## config.mk

```make
export PLATFORM = ihp-sg13g2
export DESIGN_NAME = exec_controller
export DESIGN_NICKNAME = d
export VERILOG_FILES = /design/src/rtl/ctrl_pkg.sv /design/src/rtl/cmd_pending_buf.sv /design/src/rtl/exec_controller.sv
export SDC_FILE = /design/constraint.sdc
export NUM_CORES = 1
export LEC_CHECK = 0
export BUFFER_PORTS_ARGS = -buffer_cell sg13g2_buf_2
export CAP_MARGIN = 20
export CORE_MARGIN = 20
export CORE_UTILIZATION = 45
export DETAILED_ROUTE_END_ITERATION = 10
export GPL_TIMING_DRIVEN = 0
export PLACE_DENSITY = 0.73
export REMOVE_ABC_BUFFERS = 1
export SETUP_SLACK_MARGIN = 0.2
export SLEW_MARGIN = 30
export SYNTH_ARGS = -nofsm -noshare
export SYNTH_HDL_FRONTEND = slang
export SYNTH_HIERARCHICAL = 1
export SYNTH_SLANG_ARGS = --single-unit
```

## constraint.sdc

```tcl
create_clock -name clk -period 2.6 [get_ports clk]
set_input_delay 0.26 -clock clk [delete_from_list [all_inputs] [get_ports clk]]
set_output_delay 0.26 -clock clk [all_outputs]
set_load 0.005 [all_outputs]
```

## src/rtl/ctrl_pkg.sv

```systemverilog
// Shared constants for the accumulator controller family.
// Opcode map, ALU select codes, FSM encoding and width defaults.
package ctrl_pkg;

  localparam int DEF_OPC_W   = 4;
  localparam int DEF_SHAMT_W = 3;
  localparam int DEF_ALU_W   = 3;

  localparam logic [3:0] OP_ADD   = 4'b0000;
  localparam logic [3:0] OP_ADD_A = 4'b0001;
  localparam logic [3:0] OP_SUB   = 4'b0010;
  localparam logic [3:0] OP_SUB_A = 4'b0011;
  localparam logic [3:0] OP_AND   = 4'b0100;
  localparam logic [3:0] OP_AND_A = 4'b0101;
  localparam logic [3:0] OP_OR    = 4'b0110;
  localparam logic [3:0] OP_OR_A  = 4'b0111;
  localparam logic [3:0] OP_SHR   = 4'b1000;
  localparam logic [3:0] OP_SHL   = 4'b1001;
  localparam logic [3:0] OP_LDA   = 4'b1010;

  localparam logic [2:0] ALU_ADD  = 3'b000;
  localparam logic [2:0] ALU_SUB  = 3'b001;
  localparam logic [2:0] ALU_AND  = 3'b010;
  localparam logic [2:0] ALU_OR   = 3'b011;
  localparam logic [2:0] ALU_SHR1 = 3'b100;
  localparam logic [2:0] ALU_SHL1 = 3'b101;

  typedef enum logic [2:0] {
    S_IDLE,
    S_DECODE,
    S_EXEC,
    S_SHIFT,
    S_DONE
  } state_t;

  function automatic logic [2:0] alu_sel(
    input logic [3:0] opc
  );
    logic [2:0] r;
    r = ALU_ADD;
    unique case (1'b1)
      (opc == OP_SUB || opc == OP_SUB_A): r = ALU_SUB;
      (opc == OP_AND || opc == OP_AND_A): r = ALU_AND;
      (opc == OP_OR  || opc == OP_OR_A):  r = ALU_OR;
      (opc == OP_SHR):                    r = ALU_SHR1;
      (opc == OP_SHL):                    r = ALU_SHL1;
      default:                            r = ALU_ADD;
    endcase
    return r;
  endfunction

  function automatic logic is_illegal(
    input logic [3:0] opc
  );
    return opc > OP_LDA;
  endfunction

endpackage

```

## src/rtl/cmd_pending_buf.sv

```systemverilog
// One-entry holding register for a command strobed while busy.
// A strobe arriving with the slot full is discarded and flagged.
module cmd_pending_buf
  import ctrl_pkg::*;
#(
  parameter int OPC_W   = DEF_OPC_W,
  parameter int SHAMT_W = DEF_SHAMT_W
) (
  input  logic               clk,
  input  logic               reset,
  input  logic               capture,
  input  logic               consume,
  input  logic [OPC_W-1:0]   opcode,
  input  logic [SHAMT_W-1:0] shamt,
  output logic               pend_valid,
  output logic [OPC_W-1:0]   pend_opcode,
  output logic [SHAMT_W-1:0] pend_shamt,
  output logic               drop
);

  always_ff @(posedge clk or negedge reset) begin
    if (!reset) begin
      pend_valid  <= 1'b0;
      pend_opcode <= '0;
      pend_shamt  <= '0;
      drop        <= 1'b0;
    end else begin
      drop <= capture && pend_valid;
      if (consume) begin
        pend_valid <= 1'b0;
      end else if (capture && !pend_valid) begin
        pend_valid  <= 1'b1;
        pend_opcode <= opcode;
        pend_shamt  <= shamt;
      end
    end
  end

endmodule

```

## src/rtl/exec_controller.sv

```systemverilog
// Multi-cycle accumulator controller: decode, execute, shift.
// All outputs are registered and describe the state being entered.
module exec_controller
  import ctrl_pkg::*;
#(
  parameter int OPC_W   = DEF_OPC_W,
  parameter int SHAMT_W = DEF_SHAMT_W,
  parameter int ALU_W   = DEF_ALU_W
) (
  input  logic               clk,
  input  logic               reset,
  input  logic               op,
  input  logic [OPC_W-1:0]   opcode,
  input  logic [SHAMT_W-1:0] shamt,
  output logic [ALU_W-1:0]   alu_signals,
  output logic               b_sel,
  output logic               acc_load,
  output logic               acc_mux,
  output logic               busy,
  output logic               done,
  output logic               illegal,
  output logic               drop
);

  state_t             state;
  logic [OPC_W-1:0]   opc_q;
  logic [SHAMT_W-1:0] sh_q;
  logic [SHAMT_W-1:0] cnt;

  logic               pend_valid;
  logic [OPC_W-1:0]   pend_opcode;
  logic [SHAMT_W-1:0] pend_shamt;
  logic               capture;
  logic               consume;
  logic               is_shift;
  logic               is_exec;

  // In DONE with an empty slot a new strobe goes straight to DECODE.
  assign capture = op && (state != S_IDLE) &&
                   !((state == S_DONE) && !pend_valid);
  assign consume = (state == S_DONE) && pend_valid;

  assign is_shift = (opc_q == OP_SHR) || (opc_q == OP_SHL);
  assign is_exec  = !is_illegal(opc_q) && !is_shift;

  cmd_pending_buf #(
    .OPC_W   (OPC_W),
    .SHAMT_W (SHAMT_W)
  ) u_pend (
    .clk         (clk),
    .reset       (reset),
    .capture     (capture),
    .consume     (consume),
    .opcode      (opcode),
    .shamt       (shamt),
    .pend_valid  (pend_valid),
    .pend_opcode (pend_opcode),
    .pend_shamt  (pend_shamt),
    .drop        (drop)
  );

  always_ff @(posedge clk or negedge reset) begin
    if (!reset) begin
      state       <= S_IDLE;
      opc_q       <= '0;
      sh_q        <= '0;
      cnt         <= '0;
      alu_signals <= '0;
      b_sel       <= 1'b0;
      acc_load    <= 1'b0;
      acc_mux     <= 1'b0;
      busy        <= 1'b0;
      done        <= 1'b0;
      illegal     <= 1'b0;
    end else begin
      alu_signals <= '0;
      b_sel       <= 1'b0;
      acc_load    <= 1'b0;
      acc_mux     <= 1'b0;
      done        <= 1'b0;
      illegal     <= 1'b0;
      unique case (state)
        S_IDLE: begin
          if (op) begin
            opc_q <= opcode;
            sh_q  <= shamt;
            state <= S_DECODE;
            busy  <= 1'b1;
          end
        end
        S_DECODE: begin
          if (is_exec) begin
            state       <= S_EXEC;
            acc_load    <= 1'b1;
            alu_signals <= ALU_W'(alu_sel(opc_q));
            b_sel       <= (opc_q < OP_SHR) ? opc_q[0] : 1'b0;
            acc_mux     <= (opc_q != OP_LDA);
          end else if (is_shift && (sh_q != '0)) begin
            state       <= S_SHIFT;
            cnt         <= sh_q;
            acc_load    <= 1'b1;
            acc_mux     <= 1'b1;
            alu_signals <= ALU_W'(alu_sel(opc_q));
          end else begin
            state   <= S_DONE;
            done    <= 1'b1;
            illegal <= is_illegal(opc_q);
          end
        end
        S_EXEC: begin
          state <= S_DONE;
          done  <= 1'b1;
        end
        S_SHIFT: begin
          if (cnt == SHAMT_W'(1)) begin
            state <= S_DONE;
            done  <= 1'b1;
          end else begin
            cnt         <= cnt - SHAMT_W'(1);
            acc_load    <= 1'b1;
            acc_mux     <= 1'b1;
            alu_signals <= ALU_W'(alu_sel(opc_q));
          end
        end
        S_DONE: begin
          if (pend_valid) begin
            opc_q <= pend_opcode;
            sh_q  <= pend_shamt;
            state <= S_DECODE;
          end else if (op) begin
            opc_q <= opcode;
            sh_q  <= shamt;
            state <= S_DECODE;
          end else begin
            state <= S_IDLE;
            busy  <= 1'b0;
          end
        end
        default: begin
          state <= S_IDLE;
          busy  <= 1'b0;
        end
      endcase
    end
  end

endmodule
```

== Word level (Yosys, flattened, before mapping) ==
Cells that the tools add are included.
W data, S select, Z words.
Operators by class
  add/sub/neg operators: 1
  $lt $le $gt $ge: 2
  eq/ne operators: 21
  mux-type cells: 44
  bitwise logic cells: 2
  reductions and logical operators: 27
Operator list (number)
  $mux W3: 12
  $pmux W3 S5: 2
  $mux W1: 20
  $pmux W3 S2: 3
  $eq A4 B3 Y1 const B: 4
  $ne A2 B2 Y1 const B: 7
  $eq A4 B2 Y1 const B: 2
  $eq A4 B4 Y1 const B: 2
  $logic_and A1 B1 Y1: 8
  $mux W4: 2
  $pmux W4 S2: 1
  $reduce_and A4 Y1: 2
  $eq A3 B1 Y1 const B: 2
  $eq A3 B2 Y1 const B: 2
  $pmux W1 S3: 2
  $reduce_bool A2 Y1: 3
  $reduce_bool A3 Y1: 2
  $gt A4 B4 Y1 const B: 1
  $logic_not A1 Y1: 4
  $logic_or A1 B1 Y1: 4
  $lt A4 B4 Y1 const B: 1
  $ne A4 B4 Y1 const B: 1
  $pmux W1 S2: 2
  $reduce_and A2 Y1: 2
  other kinds (5): 6
Word-level totals
  flip-flop bits (word level): 31
  input port bits: 10
  output and inout port bits: 10
  logic and storage cells: 112

== Depth between registers and ports, before layout ==
Gate-level depths: netlist of run 1.
  depth in word-level cells: 7
  gate-level depth with buffers: 7
  mapped depth without buffers: 6

== Hierarchy ==
Netlist of run 1, hierarchy kept.
By module, submodules not included
  exec_controller: times used 1, cells each 109, area an instance 2013.9 µm², sequential area each 1077.8 µm²
  cmd_pending_buf: times used 1, cells each 21, area an instance 616.9 µm², sequential area each 440.9 µm²

== Least setup slack after synthesis of run 1 ==
Ideal clock, no wire load.
  path type: flip-flop to flip-flop
  start: register state[1]
  end: register u_pend.pend_opcode[0]
  library setup time: 0.122 ns
  arrival: 1.064 ns
  setup slack: 1.415 ns
  cell stages (with the launch flop): 8
  clock period less this slack: 1.185 ns
  path through: dfrbpq_1 > buf_1 > or2_1 > a21oi_1 > nor2_1 > inv_4 > nor3_2 > mux2_1
Between the ends
  longest elaborated chain between the ends: 6
  elaborated cells on any way between the ends: 10
  those cells by class: eq/ne: 1; bitwise: 1; reduce/logical: 8
RTL lines
  start, declared: line exec_controller.sv:25  | state_t state;
  start signal, assigned: line exec_controller.sv:64  | state <= S_IDLE;
  start signal, assigned: line exec_controller.sv:87  | state <= S_DECODE;
  start signal, assigned: line exec_controller.sv:93  | state <= S_EXEC;
  $eq A3 B3 Y1: line exec_controller.sv:40  | !((state == S_DONE) && !pend_valid);
  $logic_and A1 B1 Y1: line exec_controller.sv:40
  $logic_not A1 Y1: line exec_controller.sv:40
  $logic_and A1 B1 Y1 *: line exec_controller.sv:39  | assign capture = op && (state != S_IDLE) &&
  net capture: line exec_controller.sv:33  | logic capture;
  $logic_and A1 B1 Y1 *: line cmd_pending_buf.sv:31  | end else if (capture && !pend_valid) begin
  $reduce_and A2 Y1 (no source line) *
  end signal, assigned: line cmd_pending_buf.sv:33  | pend_opcode <= opcode;
  end, declared: line cmd_pending_buf.sv:16  | output logic [OPC_W-1:0] pend_opcode,
Mark *: on every way through the listed nets, which the timed path passes. The rest lies on a longest branch.
A chain may end at the register's enable or synchronous reset.

== Worst setup path in the final report of run 1 ==
  start: register state[1]
  end: register u_pend.pend_shamt[0]
Between the ends
  longest elaborated chain between the ends: 6
  elaborated cells on any way between the ends: 10
  those cells by class: eq/ne: 1; bitwise: 1; reduce/logical: 8
RTL lines
  $eq A3 B3 Y1: line exec_controller.sv:40, exec_controller.sv:41
  $logic_and A1 B1 Y1: line exec_controller.sv:40
  $logic_not A1 Y1: line exec_controller.sv:40
  $logic_and A1 B1 Y1: line exec_controller.sv:39
  $logic_and A1 B1 Y1: line cmd_pending_buf.sv:31
  $reduce_and A2 Y1 (no source line) *
  end signal, assigned: line cmd_pending_buf.sv:34  | pend_shamt <= shamt;
  end, declared: line cmd_pending_buf.sv:17  | output logic [SHAMT_W-1:0] pend_shamt,
Mark *: on every way between the ends. The rest lies on a longest branch, timed or not.

==> results of run 1 <==
## stage by stage
stage	worst slack [ns]	area (µm²)	instances	hold WS, ns
global placement	1.27	2790	147	0.305
CTS	1.13	2980	165	0.242
floorplan	1.47	2610	128	0.292
global route	1.05	2980	165	0.228
finish	1.14	2980	165	0.248
detailed placement	1.15	2840	155	0.308
## flip-flops by register name, indices dropped and copies added (netlist names), 3 cells and up
name,cells
opc_q,4
u_pend/pend_opcode,4
alu_signals,3
cnt,3
sh_q,3
state,3
u_pend/pend_shamt,3
## worst max-delay path, delay by kind of cell, from the launching register on
| kind | cells | cell delay, ns |
|---|---|---|
| flip-flops | 1 | 0.18 |
| AND/OR/NAND/NOR | 3 | 0.57 |
| multiplexers | 1 | 0.24 |
| buffers and inverters | 2 | 0.34 |
## cell families (layout without fill, tap and decap cells)
kind of cell           after synthesis  after routing  synth area share
and+or+nand+nor                     43             43             0.154
muxes                               22             22             0.152
AOI/OAI and AO/OA                   25             25            0.0938
DFF                                 31             31             0.577
buffers and inverters                9             44            0.0228
## path summary, 6_finish.rpt
check / start / slack (ns) / endpoint / cells past startpoint
min in group asynchronous: reset / 0.35 / u_pend/pend_opcode[0] / 2
setup reg to reg: state[1] / 1.14 / u_pend/pend_shamt[0] / 6
setup / recovery: state[1] / 1.14 / u_pend/pend_shamt[0] / 6
hold reg to reg: u_pend/pend_opcode[0] / 0.32 / opc_q[0] / 1
hold / removal: shamt[1] / 0.25 / u_pend/pend_shamt[1] / 2
max in group asynchronous: reset / 1.69 / u_pend/pend_opcode[2] / 4
## per-layer routing
metal | vias to the layer above | part of all wire
Metal3 | 19 | 0.44
Metal4 | 0 | 0.016
Metal5 | - | 0
Metal1 | 560 | -
Metal2 | 486 | 0.55
## Yosys cell counts, drive strengths merged
master,number,share of area
dfrbpq,31,0.58
mux2,22,0.15
a21oi,12,0.041
nor2,8,0.022
nor3,8,0.030
inv,7,0.017
o21ai,7,0.024
nand2,4,0.012
nand2b,4,0.014
a21o,3,0.014
and2,3,0.010
and3,3,0.014
nand3,3,0.010
or2,3,0.010
a22oi,2,0.0082
buf,2,0.0062
nand3b,2,0.0097
nor2b,2,0.0069
a221oi,1,0.0055
nand4,1,0.0041
nor4,1,0.0041
or3,1,0.0048
## power by group through the flow
stage / registers, W / logic (W) / clock network, W
finish: 0.00102 / 0.000472 / 0.000233
detailed placement: 0.00103 / 0.000470 / 0
global placement: 0.00103 / 0.000436 / 0
floorplan: 0.00101 / 0.000344 / 0
global route: 0.00104 / 0.000521 / 0.000259
CTS: 0.00102 / 0.000473 / 0.000239
## cell type report
type	count	area share
Inverter	7	0.0146
Sequential cell	31	0.509
Multi-Input combinational cell	90	0.353
Clock inverter	1	0.00183
Clock buffer	9	0.0438
Timing Repair Buffer	27	0.0773
==> impl_metrics.csv, run 1 <==
group,metric,value,unit
outcome,run_status,"finished, final reports clean",
timing,setup_viol,0,
clock_tree,clockBufferDepth,2,
floorplanning,coreArea,0.00545,mm²
power,leakage,172,nW
global_route,use_metal4,0,
floorplanning,die_y,116,µm
clock_tree,cts_root_buf,"buf_4",
final_layout,final_nets,176,
final_layout,layout_commonest_cell,"dfrbpq_1",
power,fin_total_pwr,0.00173,W
final_layout,final_util,0.547,
routing,routed_wl,4.19,mm
routing,ant_nets,0,
clock_tree,cts_tree,"built",
floorplanning,initial_core_util,0.483,
global_route,overflow,0,
timing,finalMaxSlewViolations,0,
timing,fin_tns_setup,0,ns
power,power_density,579,mW/mm²
yosys,ys_types,27,
floorplanning,core.rowCount,19,
global_route,grt_max_degree,9,
placed_design,place.gp.congestion,0.503,
timing,worst_pin_slew,0.340,ns
timing,max_slew_margin,0.864,
floorplanning,io_pins,20,
yosys,synth_cells,130,
routing,dr.pass1.iters,4,
run,maxCapViolCount,0,
timing,drv_fanout,0,
timing,skew,0.00305,ns
final_layout,multi_input_area,0.00105,mm²
worst_hold_path,min_path_type,"primary input to flip-flop",
routing,drc,0,
final_layout,final_layout_size_suffix_gt1_frac,0.194,
clock_tree,post-cts-setup-buffer-count,0,
clock_tree,cts_num_sinks,31,
worst_setup_path,cp-end-kind,"flip-flop",
timing,post-route-period-util,0.561,
worst_setup_path,crit_chain,"buf_1, nor2_1, and3_1, buf_1, nor3_2, mux2_1",
global_route,grt-busiest-layer,"Metal2",
floorplanning,die_x,116,µm
power,p_sw,0.000423,W
placed_design,place_hpwl,3.22,mm
power,swShare,0.245,
worst_setup_path,timing.critical_path.mode_cell,"buf_1",
routing,post_drt_wl_per_cell,25.4,µm
routing,routed-via-count,1065,
timing,clock.fmax,686,MHz
global_route,antenna_found_initial,0,
power,seqPwrFrac,0.591,
yosys,yosys_warnings,4,
timing,fin_crit,1.46,ns
power,combinationalPowerShare,0.274,
power,clkPwrFrac,0.135,
yosys,postSynthAreaPerCell,20.2,µm²
clock_tree,hold_buffers,0,
worst_setup_path,crit_fanout,8,
clock_tree,cts_buffers,9,
worst_setup_path,slowest_delay,0.34,ns
worst_setup_path,crit_slowest_cell,"nor3_2",
global_route,grt_use_total,0.0455,
routing,wl_metal3,1.83,mm
global_route,gr-usage-metal3,0.0721,
global_route,grt_pass1_wl,6.81,mm
worst_setup_path,crit_type,"flip-flop to flip-flop",
power,ir_drop,2410,µV
power,p_int,0.00130,W
final_layout,antenna_cells,0,
final_layout,final_cell_mix,"dfrbpq_1, mux2_1, buf_2",
clock_tree,insertion_delay,0.21,ns
timing,hold_viol,0,
routing,metal2_length,2.29,mm
yosys,seq_area_frac_synth,0.577,
clock_tree,post_cts_resized,0,
final_layout,syn_to_final_growth,13.3,%
routing,via_per_inst,6.45,
final_layout,num-fill-cells,290,
routing,drtIter0Drc,82,
routing,metal4_length,67,µm
worst_setup_path,crit_arrival,1.56,ns
yosys,synth-seq-cells,31,
clock_tree,htree_levels,3,
clock_tree,clkTransAtPathRegs,0.04,ns
global_route,use_metal2,0.115,
placed_design,portBuffers,19,
global_route,grt_pass1_vias,1119,
floorplanning,taps,0,
worst_setup_path,startpoint_type,"flip-flop",
worst_setup_path,critPathRequiredTime,2.70,ns
yosys,synth_area,0.00263,mm²
final_layout,seq_area,0.00152,mm²
floorplanning,die-area,0.0136,mm²
timing,rsz0062_at_grt,"false",
Note: power is estimated with default switching activity, not from simulation.
==> inputs of run 2 (changes only) <==
- clock period: 2.6 -> 1.39 ns (I/O delays scaled with it)
==> run 2 against run 1 <==
Compared with the run above: fmax increased by 32%; sequential cell count unchanged; wire length increased by 0.19%; clock skew about the same; clock power increased by 87%; global-route usage about the same; combinational power increased by 93%; die area unchanged; largest power group unchanged.
==> impl_metrics.csv, run 2 (same netlist as run 1, synthesis figures left out) <==
group,metric,value,unit
timing,finalMaxSlewViolations,0,
worst_setup_path,startpoint_type,"flip-flop",
timing,fin_crit,1.10,ns
timing,clock.fmax,909,MHz
placed_design,portBuffers,19,
final_layout,final_cell_mix,"dfrbpq_1, mux2_1, buf_2",
timing,fin_hold_ws,0.127,ns
timing,rsz0062_at_grt,"false",
timing,hold_viol,0,
clock_tree,clkTransAtPathRegs,0.04,ns
placed_design,dp_cells,155,
final_layout,top_regs,"opc_q (4), u_pend/pend_opcode (4)",
clock_tree,cts_root_buf,"buf_4",
clock_tree,cts_num_sinks,31,
global_route,gr-usage-metal3,0.0721,
global_route,grt_pass1_wl,6.82,mm
routing,post_drt_wl_per_cell,25.3,µm
floorplanning,core.rowCount,19,
timing,drv_fanout,0,
routing,drc,0,
final_layout,final_util,0.556,
final_layout,antenna_cells,0,
clock_tree,insertion_delay,0.22,ns
final_layout,stdcell_count,166,
worst_setup_path,cp-end-kind,"flip-flop",
clock_tree,htree_levels,3,
floorplanning,initial_core_util,0.483,
worst_setup_path,crit_type,"flip-flop to flip-flop",
outcome,run_status,"finished, final reports clean",
global_route,use_metal2,0.116,
routing,routed_wl,4.20,mm
global_route,grt_pass1_vias,1121,
global_route,use_metal4,0,
global_route,overflow,0,
timing,post-route-period-util,0.792,
power,leakage,171,nW
floorplanning,io_pins,20,
timing,skew,0.00305,ns
routing,dr.pass1.iters,4,
worst_setup_path,crit_fanout,8,
floorplanning,die_x,116,µm
clock_tree,clockBufferDepth,2,
floorplanning,coreArea,0.00545,mm²
final_layout,syn_to_final_growth,15.0,%
power,fin_total_pwr,0.00326,W
routing,ant_nets,0,
routing,drtIter0Drc,118,
floorplanning,taps,0,
run,maxCapViolCount,0,
timing,setup_viol,0,
clock_tree,cts_tree,"built",
power,ir_drop,5400,µV
global_route,antenna_found_initial,0,
floorplanning,die_y,116,µm
placed_design,place.gp.congestion,0.503,
routing,routed-via-count,1054,
worst_setup_path,critPathRequiredTime,1.49,ns
final_layout,layout_commonest_cell,"dfrbpq_1",
global_route,grt_max_degree,9,
worst_hold_path,min_path_type,"primary input to flip-flop",
timing,worst_pin_slew,0.276,ns
clock_tree,hold_buffers,0,
final_layout,final_layout_size_suffix_gt1_frac,0.223,
placed_design,place_hpwl,3.22,mm
global_route,grt-busiest-layer,"Metal2",
floorplanning,die-area,0.0136,mm²
clock_tree,cts_buffers,9,
global_route,grt_use_total,0.0456,
routing,via_per_inst,6.35,
final_layout,final_nets,177,
timing,max_slew_margin,0.890,
worst_setup_path,crit_arrival,1.20,ns
power,power_density,1080,mW/mm²
run 2: final timing paths:
path                                       startpoint                     to  slack (ns)  cells after the start
worst max-delay path                         state[1]   u_pend/pend_shamt[0]        0.29                      7
worst min-delay path                         shamt[1]   u_pend/pend_shamt[1]        0.13                      2
worst max register to register               state[1]   u_pend/pend_shamt[0]        0.29                      7
worst min register to register  u_pend/pend_opcode[0]               opc_q[0]        0.32                      1
max in group asynchronous                       reset  u_pend/pend_opcode[2]        0.61                      4
min in group asynchronous                       reset  u_pend/pend_opcode[0]        0.23                      2
run 2: stage by stage:
step / setup TNS (ns) / worst slack (ns) / instance area [µm²]
finish: 0 / 0.289 / 3030
global route: 0 / 0.219 / 3030
CTS: 0 / 0.227 / 3010
detailed placement: -0.389 / -0.0618 / 2840
global placement: 0 / 0.0645 / 2790
floorplan: 0 / 0.263 / 2610
run 2: where the power goes:
group | internal [W] | switching [W] | total (W)
Sequential | 0.00173 | 0.000184 | 0.00191
Clock | 0.000238 | 0.000197 | 0.000435
Combinational | 0.000494 | 0.000416 | 0.000909
Total | 0.00246 | 0.000797 | 0.00326
run 2: critical path: stages, from the launching register on:
cell	delay [ns]
dfrbpq_1	0.19
buf_4	0.11
nor2_2	0.05
and3_1	0.12
buf_4	0.12
nor3_2	0.12
buf_8	0.12
mux2_1	0.16
run 2: timing repair:
item,CTS,global route
setup buffers,1,0
setup endpoints to repair,13,7
pin swaps,1,0
gates resized for setup,3,3
run 2: routing by layer:
metal | vias to the layer above | wire length [µm]
Metal5 | - | 0
Metal4 | 0 | 59
Metal3 | 14 | 1820
Metal2 | 477 | 2320
Metal1 | 563 | -
run 2: cell type report:
type / instances / area (µm²)
inverter: 7 / 43.5
sequential: 31 / 1520
clock inverter: 1 / 5.44
multi-input combinational: 90 / 1060
timing repair buffer: 28 / 269
clock buffer: 9 / 131
fill: 284 / 2420
==> inputs of run 3 (changes only) <==
- ABC_AREA: not set -> 1
- PLACE_DENSITY: 0.73 -> 0.76
- clock period: 1.39 -> 0.97 ns (I/O delays scaled with it)
==> run 3 against run 2 <==
Compared with the run above: setup slack worse by 0.25 ns; sequential cell count is the same; sequential power up 43%; non-clock buffer count increased by 43; first-iteration DRC count is 18% lower; wire length increased by 30%; combinational power is 120% higher; largest power group unchanged; critical path depth grew 3; clock power grew 46%.
==> impl_metrics.csv, run 3 <==
group,metric,value,unit
final_layout,top_regs,"opc_q (4), u_pend/pend_opcode (4)",
yosys,synth_ff_type,"dfrbpq_1",
timing,drv_fanout,0,
final_layout,syn_to_final_growth,35.2,%
worst_setup_path,startpoint_type,"flip-flop",
floorplanning,taps,0,
floorplanning,die_x,118,µm
floorplanning,core.rowCount,19,
yosys,seq_area_frac_synth,0.554,
yosys,ys_top_cells_by_count,"nand2_1, dfrbpq_1, o21ai_1",
routing,via_per_inst,5.71,
worst_hold_path,min_path_type,"primary input to flip-flop",
routing,routed_wl,5.45,mm
global_route,overflow,0,
worst_setup_path,crit_fanout,6,
global_route,grt_max_degree,9,
placed_design,place.gp.congestion,0.504,
timing,setup_viol,0,
final_layout,final_nets,265,
clock_tree,cts_tree,"built",
floorplanning,die_y,118,µm
timing,fin_hold_ws,0.0564,ns
routing,wl_metal3,2.28,mm
power,leakage,142,nW
floorplanning,io_pins,20,
routing,routed-via-count,1451,
yosys,synth_most_common_cell,"nand2_1",
floorplanning,coreArea,0.00558,mm²
routing,metal4_length,224,µm
clock_tree,insertion_delay,0.22,ns
timing,post-route-period-util,0.960,
placed_design,place_hpwl,3.15,mm
final_layout,final_cell_mix,"buf_1, buf_2, nand2_1, dfrbpq_1, o21ai_1",
outcome,run_status,"finished, final reports clean",
worst_setup_path,crit_arrival,1.03,ns
worst_setup_path,crit_type,"flip-flop to flip-flop",
final_layout,layout_commonest_cell,"buf_1",
timing,worst_pin_slew,0.251,ns
routing,metal2_length,2.94,mm
clock_tree,cts_root_buf,"buf_4",
routing,post_drt_wl_per_cell,21.5,µm
clock_tree,clkTransAtPathRegs,0.04,ns
yosys,synth_cells,175,
yosys,yosys_warnings,4,
routing,drtIter0Drc,97,
run,maxCapViolCount,0,
floorplanning,die-area,0.0139,mm²
timing,max_slew_margin,0.900,
timing,finalMaxSlewViolations,0,
yosys,synth-seq-cells,31,
final_layout,final_util,0.663,
final_layout,final_layout_size_suffix_gt1_frac,0.425,
routing,ant_nets,0,
timing,worst_slack,0.0390,ns
timing,fin_crit,0.931,ns
worst_setup_path,critPathRequiredTime,1.07,ns
yosys,synthTopCellsByArea,"dfrbpq_1, nand2_1, o21ai_1",
power,power_density,1440,mW/mm²
clock_tree,hold_buffers,0,
timing,skew,0.00665,ns
timing,clock.fmax,1070,MHz
timing,hold_viol,0,
final_layout,antenna_cells,0,
global_route,grt_use_total,0.0529,
clock_tree,clockBufferDepth,2,
worst_setup_path,cp-end-kind,"flip-flop",
timing,rsz0062_at_grt,"true",
routing,drc,0,
yosys,synth_area,0.00274,mm²
yosys,synth_top_cell_area_share,0.554,
clock_tree,cts_num_sinks,31,
yosys,ys_types,19,
global_route,grt_pass1_vias,1420,
clock_tree,htree_levels,3,
power,ir_drop,9430,µV
yosys,synth.largest_area_cell,"dfrbpq_1",
placed_design,portBuffers,19,
placed_design,dp_slack,-0.252,ns
routing,dr.pass1.iters,4,
floorplanning,initial_core_util,0.491,
yosys,postSynthAreaPerCell,15.7,µm²
global_route,antenna_found_initial,0,
clock_tree,cts_buffers,9,
global_route,grt_pass1_wl,8.11,mm
[run 3: changes by cell type in the layout (fill, tap and decap cells not counted), moves of 7 or more]
cell / change
buf_1: +28
nand2_1: +21
mux2_1: -21
nor2_2: +9
a21oi_2: +8
buf_2: +10
inv_1: +7
nand2_2: +19
dfrbpq_1: -7
o21ai_1: +15
dfrbpq_2: +7
inv_2: +10
[run 3: cell families after synthesis]
group,after synthesis,share of synthesized area
buf+inv,29,0.0788
simple gates,74,0.226
flops,31,0.554
compound gates,39,0.130
xor+xnor,2,0.0106
[run 3: where the power goes]
group | internal [W] | switching [W] | total (W)
combinational | 0.000940 | 0.00105 | 0.00199
sequential | 0.00250 | 0.000229 | 0.00273
clock | 0.000341 | 0.000294 | 0.000635
[run 3: path summary, 6_finish.rpt]
kind / from / endpoint / slack, ns / depth (start not counted)
max reg2reg: state[1] / cnt[2] / 0.04 / 10
min in group asynchronous: reset / illegal / 0.18 / 2
max: state[1] / cnt[2] / 0.04 / 10
min: opcode[0] / u_pend/pend_opcode[0] / 0.06 / 3
min reg2reg: u_pend/pend_shamt[0] / u_pend/pend_shamt[0] / 0.29 / 2
max in group asynchronous: reset / acc_mux / 0.31 / 4
[run 3: area by class of cell]
class	instances	area, µm²
fillers	286	1880
repair buffers	71	711
flip-flops and latches	31	1530
inverters	27	201
clock inverters	1	5.44
multi-input cells	115	1120
clock buffers	9	131
[run 3: through the flow]
stage | total power, W | setup TNS (ns) | area [µm²] | instances
2_1_floorplan | 0.00350 | 0 | 2690 | 173
3_3_place_gp | 0.00380 | -1.36 | 2860 | 192
3_5_place_dp | 0.00388 | -3.40 | 2940 | 202
4_1_cts | 0.00502 | 0 | 3520 | 251
5_1_grt | 0.00562 | -0.0798 | 3710 | 254
6_report | 0.00535 | 0 | 3710 | 254
[run 3: metal layers]
metal,track usage,up-vias,part of all wire
Metal1,-,747,-
Metal2,0.131,645,0.54
Metal3,0.0858,57,0.42
Metal4,0,2,0.041
Metal5,0,-,0.0011
[run 3: what timing repair did]
action / in CTS / in global routing
setup buffers: 39 / 3
endpoints found under the hold margin: 0 / 0
endpoints found under the setup margin: 29 / 38
gates resized for setup: 37 / 36
pin swaps: 18 / 13
[run 3: critical path: stages (launching register included)]
cell and delay, ns:
dfrbpq_2 0.20, buf_2 0.09, inv_2 0.03, nor2_2 0.08, nand2_2 0.08, inv_2 0.05, nand2_2 0.07, nand2_2 0.10
inv_4 0.05, nand2_2 0.03, nand2_1 0.04
